<file path="config.mk">
export PLATFORM = asap7
export DESIGN_NAME = axis_frame_receiver
export DESIGN_NICKNAME = d
export VERILOG_FILES = /design/src/rtl/timing_pkg.sv /design/src/rtl/axis_pix_reg.sv /design/src/rtl/axis_frame_receiver.sv
export SDC_FILE = /design/constraint.sdc
export NUM_CORES = 1
export LEC_CHECK = 0
export BUFFER_PORTS_ARGS = -buffer_cell BUFx2_ASAP7_75t_R
export CAP_MARGIN = 5
export CORE_ASPECT_RATIO = 0.6
export CORE_MARGIN = 1
export CORE_UTILIZATION = 30
export CORNER = TC
export DETAILED_ROUTE_END_ITERATION = 10
export PLACE_DENSITY = 0.58
export SETUP_SLACK_MARGIN = 20.0
export SKIP_LAST_GASP = 1
export SYNTH_ARGS = -nofsm -noshare
export SYNTH_HDL_FRONTEND = slang
export SYNTH_SLANG_ARGS = --single-unit
</file>
<file path="constraint.sdc">
# times in ps, capacitances in fF
create_clock -name eim_clk -period 650 [get_ports eim_clk]
set_clock_uncertainty 10 [all_clocks]
set_input_delay 32.5 -clock eim_clk [delete_from_list [all_inputs] [get_ports eim_clk]]
set_output_delay 32.5 -clock eim_clk [all_outputs]
set_load 0.5 [all_outputs]
</file>
<file path="src/rtl/timing_pkg.sv">
// rtl/timing_pkg.sv - shared types and constants for the AXI-Stream frame receiver
//
// Purpose: receiver FSM state encoding, err_status bit indices, configuration
//          clamp minimums and a small clamp helper.
// Ports:   none (package).
package timing_pkg;

  typedef enum logic [1:0] {
    RX_IDLE   = 2'd0,
    RX_ACTIVE = 2'd1,
    RX_RESYNC = 2'd2
  } rx_state_e;

  localparam int ERR_ORPHAN      = 0;
  localparam int ERR_EARLY_TLAST = 1;
  localparam int ERR_MISS_TLAST  = 2;
  localparam int ERR_EARLY_SOF   = 3;

  localparam logic [15:0] MIN_H = 16'd2;
  localparam logic [15:0] MIN_V = 16'd1;

  function automatic logic [15:0] clamp_min(input logic [15:0] val, input logic [15:0] lo);
    return (val < lo) ? lo : val;
  endfunction

endpackage

</file>
<file path="src/rtl/axis_pix_reg.sv">
// rtl/axis_pix_reg.sv - single-stage output register for pixel data and coordinates
//
// Purpose: holds one forwarded pixel with its x/y tag; refills in the same
//          cycle the downstream consumes, so ready depends only on registered
//          state and the downstream ready (no valid->ready path).
// Ports:   clk_i/rst_i           clock, async active-high reset
//          in_valid_i/in_ready_o upstream handshake
//          in_data_i/in_x_i/in_y_i pixel and coordinates to load
//          out_valid_o/out_ready_i downstream handshake
//          out_data_o/out_x_o/out_y_o registered pixel and coordinates
module axis_pix_reg #(
  parameter int DATA_W = 16
) (
  input  logic              clk_i,
  input  logic              rst_i,
  input  logic              in_valid_i,
  output logic              in_ready_o,
  input  logic [DATA_W-1:0] in_data_i,
  input  logic [15:0]       in_x_i,
  input  logic [15:0]       in_y_i,
  output logic              out_valid_o,
  input  logic              out_ready_i,
  output logic [DATA_W-1:0] out_data_o,
  output logic [15:0]       out_x_o,
  output logic [15:0]       out_y_o
);

  logic              valid_q;
  logic [DATA_W-1:0] data_q;
  logic [15:0]       x_q;
  logic [15:0]       y_q;

  assign in_ready_o  = !valid_q || out_ready_i;
  assign out_valid_o = valid_q;
  assign out_data_o  = data_q;
  assign out_x_o     = x_q;
  assign out_y_o     = y_q;

  always_ff @(posedge clk_i or posedge rst_i) begin
    if (rst_i) begin
      valid_q <= 1'b0;
      data_q  <= '0;
      x_q     <= '0;
      y_q     <= '0;
    end else if (in_ready_o) begin
      valid_q <= in_valid_i;
      if (in_valid_i) begin
        data_q <= in_data_i;
        x_q    <= in_x_i;
        y_q    <= in_y_i;
      end
    end
  end

endmodule

</file>
<file path="src/rtl/axis_frame_receiver.sv">
// rtl/axis_frame_receiver.sv - AXI-Stream video sink with framing checks and x/y tagging
//
// Purpose: consumes tuser(SOF)/tlast(EOL) framed beats, checks them against the
//          line length and height latched at SOF, tags forwarded pixels with
//          x/y, pulses line/frame completion and resyncs after errors.
// Ports:   eim_clk/eim_rst             clock, async active-high reset
//          max_h_count/dsp_image_height frame geometry, latched at SOF
//          err_clr                      synchronous clear of err_status
//          s_axis_*                     input stream
//          m_pix_*                      forwarded pixel, x/y and handshake
//          line_done/frame_done         1-cycle completion pulses
//          frame_active                 high while a frame is being received
//          err_status                   sticky protocol error flags
//          frame_cnt                    completed frame counter
module axis_frame_receiver
  import timing_pkg::*;
#(
  parameter int DATA_W = 16
) (
  input  logic              eim_clk,
  input  logic              eim_rst,
  input  logic [15:0]       max_h_count,
  input  logic [15:0]       dsp_image_height,
  input  logic              err_clr,
  input  logic [DATA_W-1:0] s_axis_tdata,
  input  logic              s_axis_tvalid,
  output logic              s_axis_tready,
  input  logic              s_axis_tuser,
  input  logic              s_axis_tlast,
  output logic [DATA_W-1:0] m_pix_data,
  output logic              m_pix_valid,
  input  logic              m_pix_ready,
  output logic [15:0]       m_pix_x,
  output logic [15:0]       m_pix_y,
  output logic              line_done,
  output logic              frame_done,
  output logic              frame_active,
  output logic [3:0]        err_status,
  output logic [15:0]       frame_cnt
);

  rx_state_e   state_q, state_d;
  logic [15:0] x_q, x_d, y_q, y_d;
  // Geometry is kept as last-index values so end-of-line/frame is an equality test.
  logic [15:0] h_last_q, h_last_d, v_last_q, v_last_d;
  logic        line_done_q, line_done_d;
  logic        frame_done_q, frame_done_d;
  logic [3:0]  err_q, err_d, err_set;
  logic [15:0] cnt_q, cnt_d;

  logic        accept;
  logic        fwd;
  logic [15:0] pix_x, pix_y;
  logic        x_last, y_last;
  logic [15:0] sof_h_last, sof_v_last;

  assign accept     = s_axis_tvalid && s_axis_tready;
  assign x_last     = (x_q == h_last_q);
  assign y_last     = (y_q == v_last_q);
  assign sof_h_last = clamp_min(max_h_count, MIN_H) - 16'd1;
  assign sof_v_last = clamp_min(dsp_image_height, MIN_V) - 16'd1;

  axis_pix_reg #(.DATA_W(DATA_W)) u_pix_reg (
    .clk_i       (eim_clk),
    .rst_i       (eim_rst),
    .in_valid_i  (fwd),
    .in_ready_o  (s_axis_tready),
    .in_data_i   (s_axis_tdata),
    .in_x_i      (pix_x),
    .in_y_i      (pix_y),
    .out_valid_o (m_pix_valid),
    .out_ready_i (m_pix_ready),
    .out_data_o  (m_pix_data),
    .out_x_o     (m_pix_x),
    .out_y_o     (m_pix_y)
  );

  always_ff @(posedge eim_clk or posedge eim_rst) begin
    if (eim_rst) begin
      state_q      <= RX_IDLE;
      x_q          <= '0;
      y_q          <= '0;
      h_last_q     <= MIN_H - 16'd1;
      v_last_q     <= MIN_V - 16'd1;
      line_done_q  <= 1'b0;
      frame_done_q <= 1'b0;
      err_q        <= '0;
      cnt_q        <= '0;
    end else begin
      state_q      <= state_d;
      x_q          <= x_d;
      y_q          <= y_d;
      h_last_q     <= h_last_d;
      v_last_q     <= v_last_d;
      line_done_q  <= line_done_d;
      frame_done_q <= frame_done_d;
      err_q        <= err_d;
      cnt_q        <= cnt_d;
    end
  end

  always_comb begin
    state_d = state_q;
    if (accept) begin
      case (state_q)
        RX_IDLE, RX_RESYNC: begin
          if (s_axis_tuser) state_d = RX_ACTIVE;
        end
        RX_ACTIVE: begin
          if (s_axis_tuser)                 state_d = RX_ACTIVE;
          else if (s_axis_tlast && !x_last) state_d = RX_RESYNC;
          else if (x_last && !s_axis_tlast) state_d = RX_RESYNC;
          else if (x_last && y_last)        state_d = RX_IDLE;
        end
        default: state_d = RX_IDLE;
      endcase
    end
  end

  always_comb begin
    fwd          = 1'b0;
    pix_x        = x_q;
    pix_y        = y_q;
    x_d          = x_q;
    y_d          = y_q;
    h_last_d     = h_last_q;
    v_last_d     = v_last_q;
    err_set      = '0;
    line_done_d  = 1'b0;
    frame_done_d = 1'b0;
    cnt_d        = cnt_q;
    if (accept) begin
      // Any SOF beat (first, early or after resync) restarts the frame at (0,0).
      if (s_axis_tuser) begin
        fwd      = 1'b1;
        pix_x    = '0;
        pix_y    = '0;
        x_d      = 16'd1;
        y_d      = '0;
        h_last_d = sof_h_last;
        v_last_d = sof_v_last;
        if (state_q == RX_ACTIVE) err_set[ERR_EARLY_SOF] = 1'b1;
      end else begin
        case (state_q)
          RX_IDLE: err_set[ERR_ORPHAN] = 1'b1;
          RX_ACTIVE: begin
            fwd = 1'b1;
            if (s_axis_tlast && !x_last) begin
              err_set[ERR_EARLY_TLAST] = 1'b1;
            end else if (x_last && !s_axis_tlast) begin
              err_set[ERR_MISS_TLAST] = 1'b1;
            end else if (x_last) begin
              line_done_d = 1'b1;
              x_d         = '0;
              y_d         = y_q + 16'd1;
              if (y_last) begin
                frame_done_d = 1'b1;
                cnt_d        = cnt_q + 16'd1;
                y_d          = '0;
              end
            end else begin
              x_d = x_q + 16'd1;
            end
          end
          default: ;  // RESYNC drops non-SOF beats silently
        endcase
      end
    end
    // A new error event outranks a coincident clear for its own bit.
    err_d = (err_clr ? 4'b0000 : err_q) | err_set;
  end

  assign line_done    = line_done_q;
  assign frame_done   = frame_done_q;
  assign frame_active = (state_q == RX_ACTIVE);
  assign err_status   = err_q;
  assign frame_cnt    = cnt_q;

endmodule

</file>
* After elaboration in Yosys (flattened, before gate mapping)
Index checks and enable logic that the tools add are counted.
** Storage, ports and cells
- Flip-flop bits (word level) :: 137
- Input bits :: 55
- Output and inout port bits :: 73
- Word-level logic and storage cells :: 98
** Operators by class
- Add/sub/neg operators :: 5
- Order comparisons :: 2
- Eq/ne operators :: 8
- Mux-type cells :: 48
- Bitwise operators :: 4
- Reduce and logical (&&, ||, !) cells :: 18
** Operators with widths (number)
- two-way mux 16 bit :: 17
- adder 16 x 1 -> 16 bit, second input constant :: 3
- equality test 16 bit :: 2
- subtractor 16 x 1 -> 16 bit, second input constant :: 2
- two-way mux 1 bit :: 21
- less-than comparator 16 x 1 -> 1 bit, second input constant :: 1
- less-than comparator 16 x 2 -> 1 bit, second input constant :: 1
- two-way mux 2 bit :: 6
- two-way mux 4 bit :: 2
- AND reduction 7 bit :: 1
- != test 2 bit, second input constant :: 3
- != test 5 x 2 -> 1 bit, second input constant :: 1
- AND reduction 5 bit :: 1
- logical AND 1 bit :: 4
- bitwise OR 4 bit :: 1
- case mux 2 bit (2 select lines) :: 1
- AND reduction 2 bit :: 2
- AND reduction 4 bit :: 1
- nonzero test 2 bit :: 2
- logical NOT 1 bit :: 3
- two-way mux 3 bit :: 1
- inverter 1 bit :: 3
- AND reduction 3 bit :: 1
- equality test 2 x 1 -> 1 bit, second input constant :: 1
- other kinds (4) :: 4

* Longest topological paths before layout
Gate-level depths: netlist of run 1.
- Word-level depth :: 8
- Mapped depth :: 11
- Mapped depth without buffers :: 7

* By module
A second synthesis of run 1 with hierarchy kept.
** Unflattened totals
- Cell total of the unflattened synthesis :: 836
- Area, all modules :: 117.952 sq um
** By module, submodules not included
- axis_frame_receiver :: instances 1, cells each 625, area each 86.489 sq um, sequential area each 33.359 sq um
- axis_pix_reg :: instances 1, cells each 211, area each 31.464 sq um, sequential area each 18.575 sq um

* Worst setup path before layout of run 1
Ideal clock, no wire load.
- Path type :: register to register
- Start :: reg x_q[2]
- End :: reg x_q[15]
- Data arrival time :: 346.9 ps
- Required time :: 617.6 ps
- Setup slack :: 270.7 ps
- Cell stages (with the launch flop) :: 7
- Clock period less this slack :: 379.3 ps
- Cell sequence :: DFFASRHQNx1 > OR5x1 > OR5x1 > OR4x1 > OR3x1 > OR4x1 > NAND2x1
** Between the ends
- Word-level cells in the longest chain between the ends :: 6
- Elaborated cells between the ends (all ways) :: 13
- Classes of those cells :: add/sub (1); eq/ne (3); mux (5); reduce/logical (4)
** Ends and longest elaborated chain
- start, declared :: RTL line axis_frame_receiver.sv:43 : logic [15:0] x_q, x_d, y_q, y_d;
- start signal, assigned :: RTL line axis_frame_receiver.sv:81 : x_q <= '0;
- start signal, assigned :: RTL line axis_frame_receiver.sv:91 : x_q <= x_d;
- adder 16 x 1 -> 16 bit or equality test 16 bit (tied branches) :: RTL line axis_frame_receiver.sv:162, axis_frame_receiver.sv:58
- two-way mux 16 bit :: RTL line axis_frame_receiver.sv:152 : end else if (x_last) begin
- two-way mux 16 bit :: RTL line axis_frame_receiver.sv:150 : end else if (x_last && !s_axis_tlast) begin
- two-way mux 16 bit :: RTL line axis_frame_receiver.sv:148 : if (s_axis_tlast && !x_last) begin
- two-way mux 16 bit :: RTL line axis_frame_receiver.sv:144 : case (state_q)
- two-way mux 16 bit :: RTL line axis_frame_receiver.sv:134 : if (s_axis_tuser) begin
Parallel ways exist; a longest one is shown, timed or not. The select of a mux whose other input is x is not followed.
A chain may end at the register's enable or synchronous reset.

* Final worst setup path of run 1
- Start :: reg x_q[0]
- End :: reg y_q[4]
** Between the ends
- Word-level cells in the longest chain between the ends :: 5
- Elaborated cells between the ends (all ways) :: 8
- Classes of those cells :: eq/ne (3); reduce/logical (5)
** Ends and longest elaborated chain
- equality test 16 bit * :: RTL line axis_frame_receiver.sv:58 : assign x_last = (x_q == h_last_q);
- logical NOT 1 bit :: RTL line axis_frame_receiver.sv:148
- logical AND 1 bit :: RTL line axis_frame_receiver.sv:148
- != test 2 bit (no line)
- AND reduction 5 bit (no line) *
- end signal, assigned :: RTL line axis_frame_receiver.sv:92 : y_q <= y_d;
- end, declared :: RTL line axis_frame_receiver.sv:43
Mark *: on every way between the ends. The rest lies on a longest branch, timed or not.

==> metrics, run 1 <==
Synth Instances 708; status finished, violations left; Setup crit end kind flip-flop; WL M2 1192 µm; RSZ-0062 raised after global routing no; largest net degree at the start of global routing 83; Final WS setup 220.7 ps; Seq/Total Area, Yosys 48.10%; Iteration-0 DRC Markers 184; CTS H-tree depth 4; asr flop ratio synth 100.0%; VDD IR max 0.002523 V; Post-DP Area 123.5 µm²; TritonCTS clock tree built; setup_tns 0 ps; final slew viol count 0; Die ar. 442.3 µm²; Worst Hold Slack -0.3518 ps; Primary FF master, synth DFFASRHQNx1; I/O pins 128; clock tree buffer depth 2; number of port buffers 127; Antenna Nets Post-Route 0; pre-CTS setup slack 228.7 ps; fraction of layout cells with a size suffix above 1 41.04%; Max Fanout on Critical Path 15; final setup vio count 0; vias in the first global route 6,786; Finished Cell Area 138.7 µm²; Fill cells 1,712; DRC Markers 0; DP HPWL 1789 µm; Worst-path clk slew 13 ps; Routed WL 2417 µm; CP required 697 ps; CP Launch Type flip-flop; #FFs+latches synth 137; ANT cells 0; GP Congestion 0.5423; post-synthesis area per instance 0.1525 µm²; power consumption 1.073 mW; WL/cell 2.048 µm; YS warnings 1; DR WL M4 203 µm; starting density of the core 30.28%; Pleak 98.64 nW; CTS Root Cell BUFx8; CP Class reg -> reg; Syn-to-layout area delta 28.48%; Die Wd 26.49 µm; power density over cell area 7732 nW/µm²; Num CTS Buffers 17; fin crit period 429.3 ps; arrival time worst endpoint 477 ps; die span in y 16.70 µm; Final period util 66.04%; Skew-Pair Late Insertion Delay 81 ps; setup slack, reg-to-reg 221 ps; global-route wire length before repair 3753 µm; max_slew headroom 12.38%; M3 WL post-DR 946 µm; Fmax 2329 MHz; Vias/cell 6.497; clk sinks 137; core region area 356.7 µm²; FP Rows 54; gr ovfl total 0; Pre-antenna DRT Iters 3; HP Class in -> async; GRT Total Usage 6.750%; # nets final 1,114; Post-CTS Setup Bufs 0; Post-Syn Area 108.0 µm²; failing checks negative hold slack; vias after detailed routing 7,666; max-cap violations 0; Final Hold Fails 3; worst-margin pin slew 280.4 ps; library cells used by synthesis 32
[timing repair]
item | 4_1_cts | 5_1_grt
hold buffers | 106 | 0
gates resized for setup | 0 | 0
hold endpoints to repair | 132 | 0
[cells in the mapped netlist (19+ instances only)]
master,count,area [µm²]
NAND2x1,39,3.412
BUFx2,32,2.333
OR4x1,27,2.756
OR2x2,19,1.662
OAI22x1,25,3.645
OA21x2,45,4.593
OAI21x1,35,4.082
AO21x1,36,3.149
XOR2x2,21,3.368
XNOR2x2,47,7.538
DFFASRHQNx1,137,51.93
OR3x1,30,2.624
INVx1,91,3.980
AND2x2,29,2.537
[area by class of cell]
class,instances,area (µm²),share of cell area [%]
Multi-Input combinational cell,437,48.76,35.14
Inverter,92,4.082,2.943
Tie cell,137,5.992,4.319
Tap cell,108,3.149,2.270
Sequential cell,137,51.93,37.44
Timing Repair Buffer,237,17.34,12.50
Clock buffer,29,7.246,5.223
Clock inverter,3,0.2333,0.1682
[state kept, by name, summed over array words and instances, names as in the netlist]
name / count
frame_done: 1
err_status: 4
frame_cnt: 16
u_pix_reg.out_y_o: 16
u_pix_reg.out_valid_o: 1
v_last_q: 16
y_q: 16
state_q: 2
x_q: 16
u_pix_reg.out_data_o: 16
line_done: 1
h_last_q: 16
u_pix_reg.out_x_o: 16
[per-stage QoR]
step | std cells | util [%] | hold WS [ps]
after floorplan | 844 | - | 30.28
after global placement | 1042 | 34.63 | 47.31
after detailed placement | 1042 | 34.63 | 47.36
after CTS | 1180 | 38.90 | 0.9320
after global routing | 1180 | 38.90 | 2.251
final | 1180 | 38.90 | -0.3518
[routing by layer]
metal  GRT usage [%]  part of all wire, %  up-vias
M7                 0                    0        -
M6                 0                    0        0
M5             1.989                  3.1        0
M4             2.845                  8.4       87
M3             10.34                   39      382
M2             18.53                   49     4250
M1                 -                    -     2947
[critical path, cell delays in order, from the launching register on]
cell and delay, ps:
DFFASRHQNx1 97, XOR2x2 51, OR4x1 20, NOR2x1 21, AO32x1 50, OR3x1 83, XOR2x2 53, AND2x2 20
[worst paths after layout]
path,endpoint,from,depth (start not counted)
setup / recovery,y_q[4],x_q[0],7
hold / removal,frame_cnt[7],eim_rst,4
setup reg to reg,y_q[4],x_q[0],7
hold reg to reg,u_pix_reg.out_y_o[4],u_pix_reg.out_y_o[4],1
max in group asynchronous,h_last_q[0],eim_rst,4
min in group eim_clk,u_pix_reg.out_valid_o,m_pix_ready,5
[cell usage in the layout, fill, tap and decap left out, types with 19 or more instances in the layout]
cell,synthesis,layout
XOR2x2,21,21
OR3x1,30,30
NAND2x1,39,39
OAI21x1,35,35
BUFx2,32,236
AO21x1,36,36
OAI22x1,25,25
AND2x2,29,29
OA21x2,45,45
OR2x2,19,19
OR4x1,27,27
DFFASRHQNx1,137,137
XNOR2x2,47,47
TIEHIx1,1,137
INVx1,91,90
[power breakdown]
group          internal, mW  switching, mW  leakage (nW)  total [mW]
clock                 0.232          0.111          11.4       0.343
sequential            0.310         0.0850          22.5       0.395
combinational         0.197          0.138          64.8       0.335
total                 0.739          0.334          98.6        1.07
[kinds of logic after synthesis]
group / count (synthesis) / synth area share [%]
flip-flops: 137 / 48.10
AND/OR/NAND/NOR: 196 / 16.91
buffers and inverters: 133 / 6.711
XOR/XNOR: 68 / 10.10
AO/OA/AOI/OAI: 173 / 18.15
other: 1 / 0.04051
No activity file was read; power rests on OpenSTA's default activity.
==> run 2, diff against run 1 <==
Settings changed: ABC_AREA from default to 1.
Clock period 650 ps to 420 ps, I/O delays scaled along.
==> run 2 against run 1 <==
The run now ends clean. Wire length grew 21%. Worst hold slack gained 3.5 ps. First-iteration DRC count shrank 20%. Critical endpoint is now frame_cnt[10]. Global-route usage grew 0.14 points. Critical path type unchanged. Fmax grew 17%. Die area grew 19%. Final cell count grew 28%. Setup slack lost 170 ps.
==> metrics, run 2 <==
status finished clean; library cells used by synthesis 35; M4 Use GR 2.111%; Die Wd 29.02 µm; final slew viol count 0; Final period util 87.28%; die span in y 18.21 µm; fin crit period 366.6 ps; Seq/Total Area, Yosys 39.52%; CP Buf/Inv Count 1; DRC Markers 0; WL/cell 1.944 µm; ANT cells 0; vias in the first global route 9,231; post-synth top area cell DFFASRHQNx1; CP Class reg -> reg; Setup crit end kind flip-flop; Worst Hold Slack 3.110 ps; Fmax 2728 MHz; Layout Cells excl Fill 1,508; gr ovfl total 0; worst-margin pin slew 201.1 ps; RSZ-0062 raised after global routing no; HP Class in -> reg; slowest stage cell, crit path DFFASRHQNx1; YS warnings 1; global-route wire length before repair 4588 µm; M3 usage in global routing 13.25%; CP required 468 ps; max-cap violations 0; clock tree buffer depth 2; power consumption 1.413 mW; top post-synthesis cells by count DFFASRHQNx1, INVx1, NAND2x1; Hold Path Origin dsp_image_height[7]; clk sinks 137; worst setup path end frame_cnt[10]; asr flop ratio synth 100.0%; Synth Instances 923; setup_tns 0 ps; Skew-Pair Late Insertion Delay 82 ps; CTS Root Cell BUFx8; post-synthesis area per instance 0.1424 µm²; top-count cell post-synth DFFASRHQNx1; M3 WL post-DR 1384 µm; Reg2Reg Launch Point x_q[1]; core region area 429.3 µm²; DR WL M4 184 µm; GP Congestion 0.5600; Routed WL 2932 µm; vias after detailed routing 9,470; most frequent cells in the layout BUFx2, DFFASRHQNx1, TIEHIx1, INVx1, NAND2x1; Synth top area share 39.52%; # nets final 1,403; synth top area cells DFFASRHQNx1, XOR2x2, OAI21x1, NAND2x1, NOR2x1; WL M2 1237 µm; Antenna Nets Post-Route 0; Max Fanout on Critical Path 9; Num CTS Buffers 17; Die ar. 528.5 µm²; Pre-antenna DRT Iters 5; crit-path leading delay family simple AND/OR/NAND/NOR gates; Pleak 124.5 nW; I/O pins 128; #FFs+latches synth 137; Finished Cell Area 167.7 µm²; Worst path depth 9; number of port buffers 127; CTS resizes 0; Top Usage Layer GRT M2; max_slew headroom 37.14%; Crit. Startpoint x_q[1]; starting density of the core 30.62%; Worst-path clk slew 13 ps; CP Launch Type flip-flop; TritonCTS clock tree built; Iteration-0 DRC Markers 147; fin util 39.07%; setup slack, reg-to-reg 53 ps; most common cell after layout, fill and taps aside BUFx2; power density over cell area 8427 nW/µm²; Post-Syn Area 131.4 µm²; Final WS setup 53.43 ps; Primary FF master, synth DFFASRHQNx1; Post-DP Area 148.8 µm²; worst-case reg-to-reg path depth 9; final setup vio count 0; Vias/cell 6.280; Final Hold Fails 0; largest net degree at the start of global routing 53; VDD IR max 0.004594 V; Syn-to-layout area delta 27.61%; CP peak stage delay 89 ps; r2r endpoint frame_cnt[10]; DP HPWL 2187 µm; pre-CTS setup slack 54.67 ps; FP Rows 59; CP cell instances XOR2x1 -> NOR2x2 -> NAND2x2 -> NOR2x2 -> NAND3x2 -> AOI21x1 -> BUFx6f -> NAND3x1 -> NAND2x2; Placed Cells 1,316; GRT Total Usage 6.894%; M2 usage 16.34%; arrival time worst endpoint 414 ps; CTS H-tree depth 4; fraction of layout cells with a size suffix above 1 38.16%
[run 2: cell count changes after synthesis, moves of 37 or more]
cell	change
NOR2x1	+71
NAND2x1	+59
XOR2x2	+40
OAI21x1	+39
INVx1	+37
OA21x2	-37
[run 2: kinds of logic (layout without fill, tap and decap cells)]
| group | count (synthesis) | count (layout) | synth area share, % |
|---|---|---|---|
| AND/OR/NAND/NOR | 325 | 325 | 24.69 |
| other | 1 | 137 | 0.03328 |
| buffers and inverters | 173 | 474 | 7.721 |
| XOR/XNOR | 103 | 103 | 12.65 |
| flip-flops | 137 | 137 | 39.52 |
| AO/OA/AOI/OAI | 184 | 184 | 15.39 |
[run 2: worst min-delay path by stage]
stage | to | cells past startpoint
final | v_last_q[7] | 4
after global routing | v_last_q[7] | 4
after CTS | u_pix_reg.out_data_o[3] | 5
after detailed placement | h_last_q[5] | 3
after global placement | h_last_q[7] | 3
after floorplan | h_last_q[7] | 2
[run 2: worst min-delay path, delay by kind of cell]
family          cells  cell delay [ps]
compound gates      1               21
xor+xnor            1               28
buf+inv             2               37
[run 2: area by class of cell]
| type | count | area [µm²] |
|---|---|---|
| fill | 2171 | 261.5 |
| multi-input combinational | 612 | 69.30 |
| sequential | 137 | 51.93 |
| timing repair buffer | 307 | 22.83 |
| clock buffer | 23 | 6.444 |
| inverter | 136 | 6.197 |
| tie | 137 | 5.992 |
| tap | 148 | 4.316 |
| clock inverter | 8 | 0.6998 |
[run 2: where the power goes]
group | internal, mW | leakage, nW | switching [mW]
sequential | 0.360 | 21.1 | 0.0500
combinational | 0.245 | 92.4 | 0.243
clock | 0.331 | 10.9 | 0.185
[run 2: what timing repair did]
action	CTS	global route
endpoints found under the hold margin	118	0
setup buffers	0	0
hold buffers	161	0
[run 2: routing by layer]
layer  vias up  share of wire, %
M1        3649                 -
M7           -                 0
M3         410                47
M4         125               6.3
M2        5284                42
M6           0                 0
M5           2               4.3
==> run 3, diff against run 2 <==
Settings changed: CORE_ASPECT_RATIO 0.6 to default.
==> run 3 against run 2 <==
Largest power group is now combinational logic. Critical endpoint is now x_q[14]. Clock power down 26%. Critical path depth fell by 1. Wire length unchanged. Sequential power barely moved.
==> metrics, run 3 (synthesized netlist as in run 2, its figures left out) <==
clk sinks 137; max-cap violations 0; DRC Markers 0; CP Launch Type flip-flop; Pre-antenna DRT Iters 3; Worst Hold Slack 3.826 ps; number of port buffers 127; Routed WL 2932 µm; Die ar. 525.8 µm²; Antenna Nets Post-Route 0; most frequent cells in the layout BUFx2, DFFASRHQNx1, TIEHIx1, INVx1, NAND2x1; power consumption 1.286 mW; Fill cells 2,148; Num CTS Buffers 17; Syn-to-layout area delta 27.87%; CTS Root Cell BUFx4; largest net degree at the start of global routing 48; most common cell after layout, fill and taps aside BUFx2; Multi-input gate area 69.30 µm²; final setup vio count 0; arrival time worst endpoint 420 ps; HP Class in -> reg; fraction of layout cells with a size suffix above 1 39.58%; Pleak 122.9 nW; setup_tns 0 ps; register area 51.93 µm²; I/O pins 128; core region area 434.5 µm²; worst-margin pin slew 243.6 ps; Worst-path clk slew 16 ps; CP Class reg -> reg; Iteration-0 DRC Markers 148; Skew-Pair Late Insertion Delay 93 ps; CTS H-tree depth 4; TritonCTS clock tree built; GRT Total Usage 6.924%; starting density of the core 30.25%; clock tree buffer depth 2; max_slew headroom 23.88%; CP cell instances XOR2x1 -> NOR2x1 -> NAND2x1 -> NOR2x2 -> NAND3x1 -> NAND2x1 -> AO21x1 -> OAI21x1; CTS resizes 0; Most common cell on crit path NAND2x1; ANT cells 0; Final period util 87.36%; slowest stage cell, crit path DFFASRHQNx1; final slew viol count 0; Die Wd 22.93 µm; gr ovfl total 0; DP HPWL 2118 µm; CP peak stage delay 82 ps; Final WS setup 53.08 ps; GP Congestion 0.5498; Vias/cell 6.100; CP required 473 ps; RSZ-0062 raised after global routing no; power density over cell area 7655 nW/µm²; FP Rows 77; die span in y 22.93 µm; Post-CTS Setup Bufs 0; pre-CTS setup slack 56.96 ps; vias after detailed routing 9,431; fin crit period 366.9 ps; vias in the first global route 8,804; Fmax 2725 MHz; CTS Hold Buffers Added 189; Max Fanout on Critical Path 12; WL/cell 1.897 µm; VDD IR max 0.003086 V; status finished clean; Final Hold Fails 0; # nets final 1,434; global-route wire length before repair 4665 µm; Setup crit end kind flip-flop
[run 3: cell count changes in the layout (fill, tap and decap cells not counted)]
cell	change
BUFx4	+1
INVx3	+2
INVx6	+3
BUFx16f	-16
INVx5	-1
BUFx10	+15
BUFx8	-3
BUFx2	+31
[run 3: final timing paths]
check	startpoint	to	cells after the start	slack, ps
setup / recovery	x_q[9]	x_q[14]	8	53
setup reg to reg	x_q[9]	x_q[14]	8	53
max in group asynchronous	eim_rst	u_pix_reg.out_y_o[8]	7	249
hold / removal	max_h_count[12]	h_last_q[12]	6	4
min in group asynchronous	eim_rst	v_last_q[14]	6	7
hold reg to reg	v_last_q[2]	v_last_q[2]	1	51
[run 3: metrics by stage]
step / instances / util (%) / cell area, µm²
finish: 1546 / 38.68 / 168.0
global placement: 1322 / 34.30 / 149.0
detailed placement: 1322 / 34.30 / 149.0
global route: 1546 / 38.68 / 168.0
floorplan: 1059 / - / 137.4
CTS: 1543 / 38.63 / 167.8
[run 3: cell type report]
class | instances | area share, %
multi-input cells | 612 | 41.24
flip-flops and latches | 137 | 30.90
repair buffers | 338 | 14.93
inverters | 136 | 3.687
tie cells | 137 | 3.566
well taps | 154 | 2.672
clock buffers | 20 | 2.351
clock inverters | 12 | 0.6507
[run 3: worst max-delay path: cells and delay by family (launching register included)]
kind             cells  cell delay, ps
AND/OR/NAND/NOR      5             108
AO/OA/AOI/OAI        2             103
flip-flops           1              82
XOR/XNOR             1              32
[run 3: routing by layer]
layer / part of all wire, % / routed length [µm] / global-route usage (%)
M4: 7.4 / 216 / 1.806
M3: 46 / 1359 / 12.82
M2: 44 / 1292 / 17.51
M5: 2.2 / 64 / 1.920
M7: 0 / 0 / 0
M6: 0 / 0 / 0
[run 3: report_power, final]
group	leakage (nW)	switching [mW]	internal, mW
clock network	7.19	0.172	0.209
registers	21.1	0.0500	0.358
logic	94.6	0.245	0.252
total	123	0.467	0.820
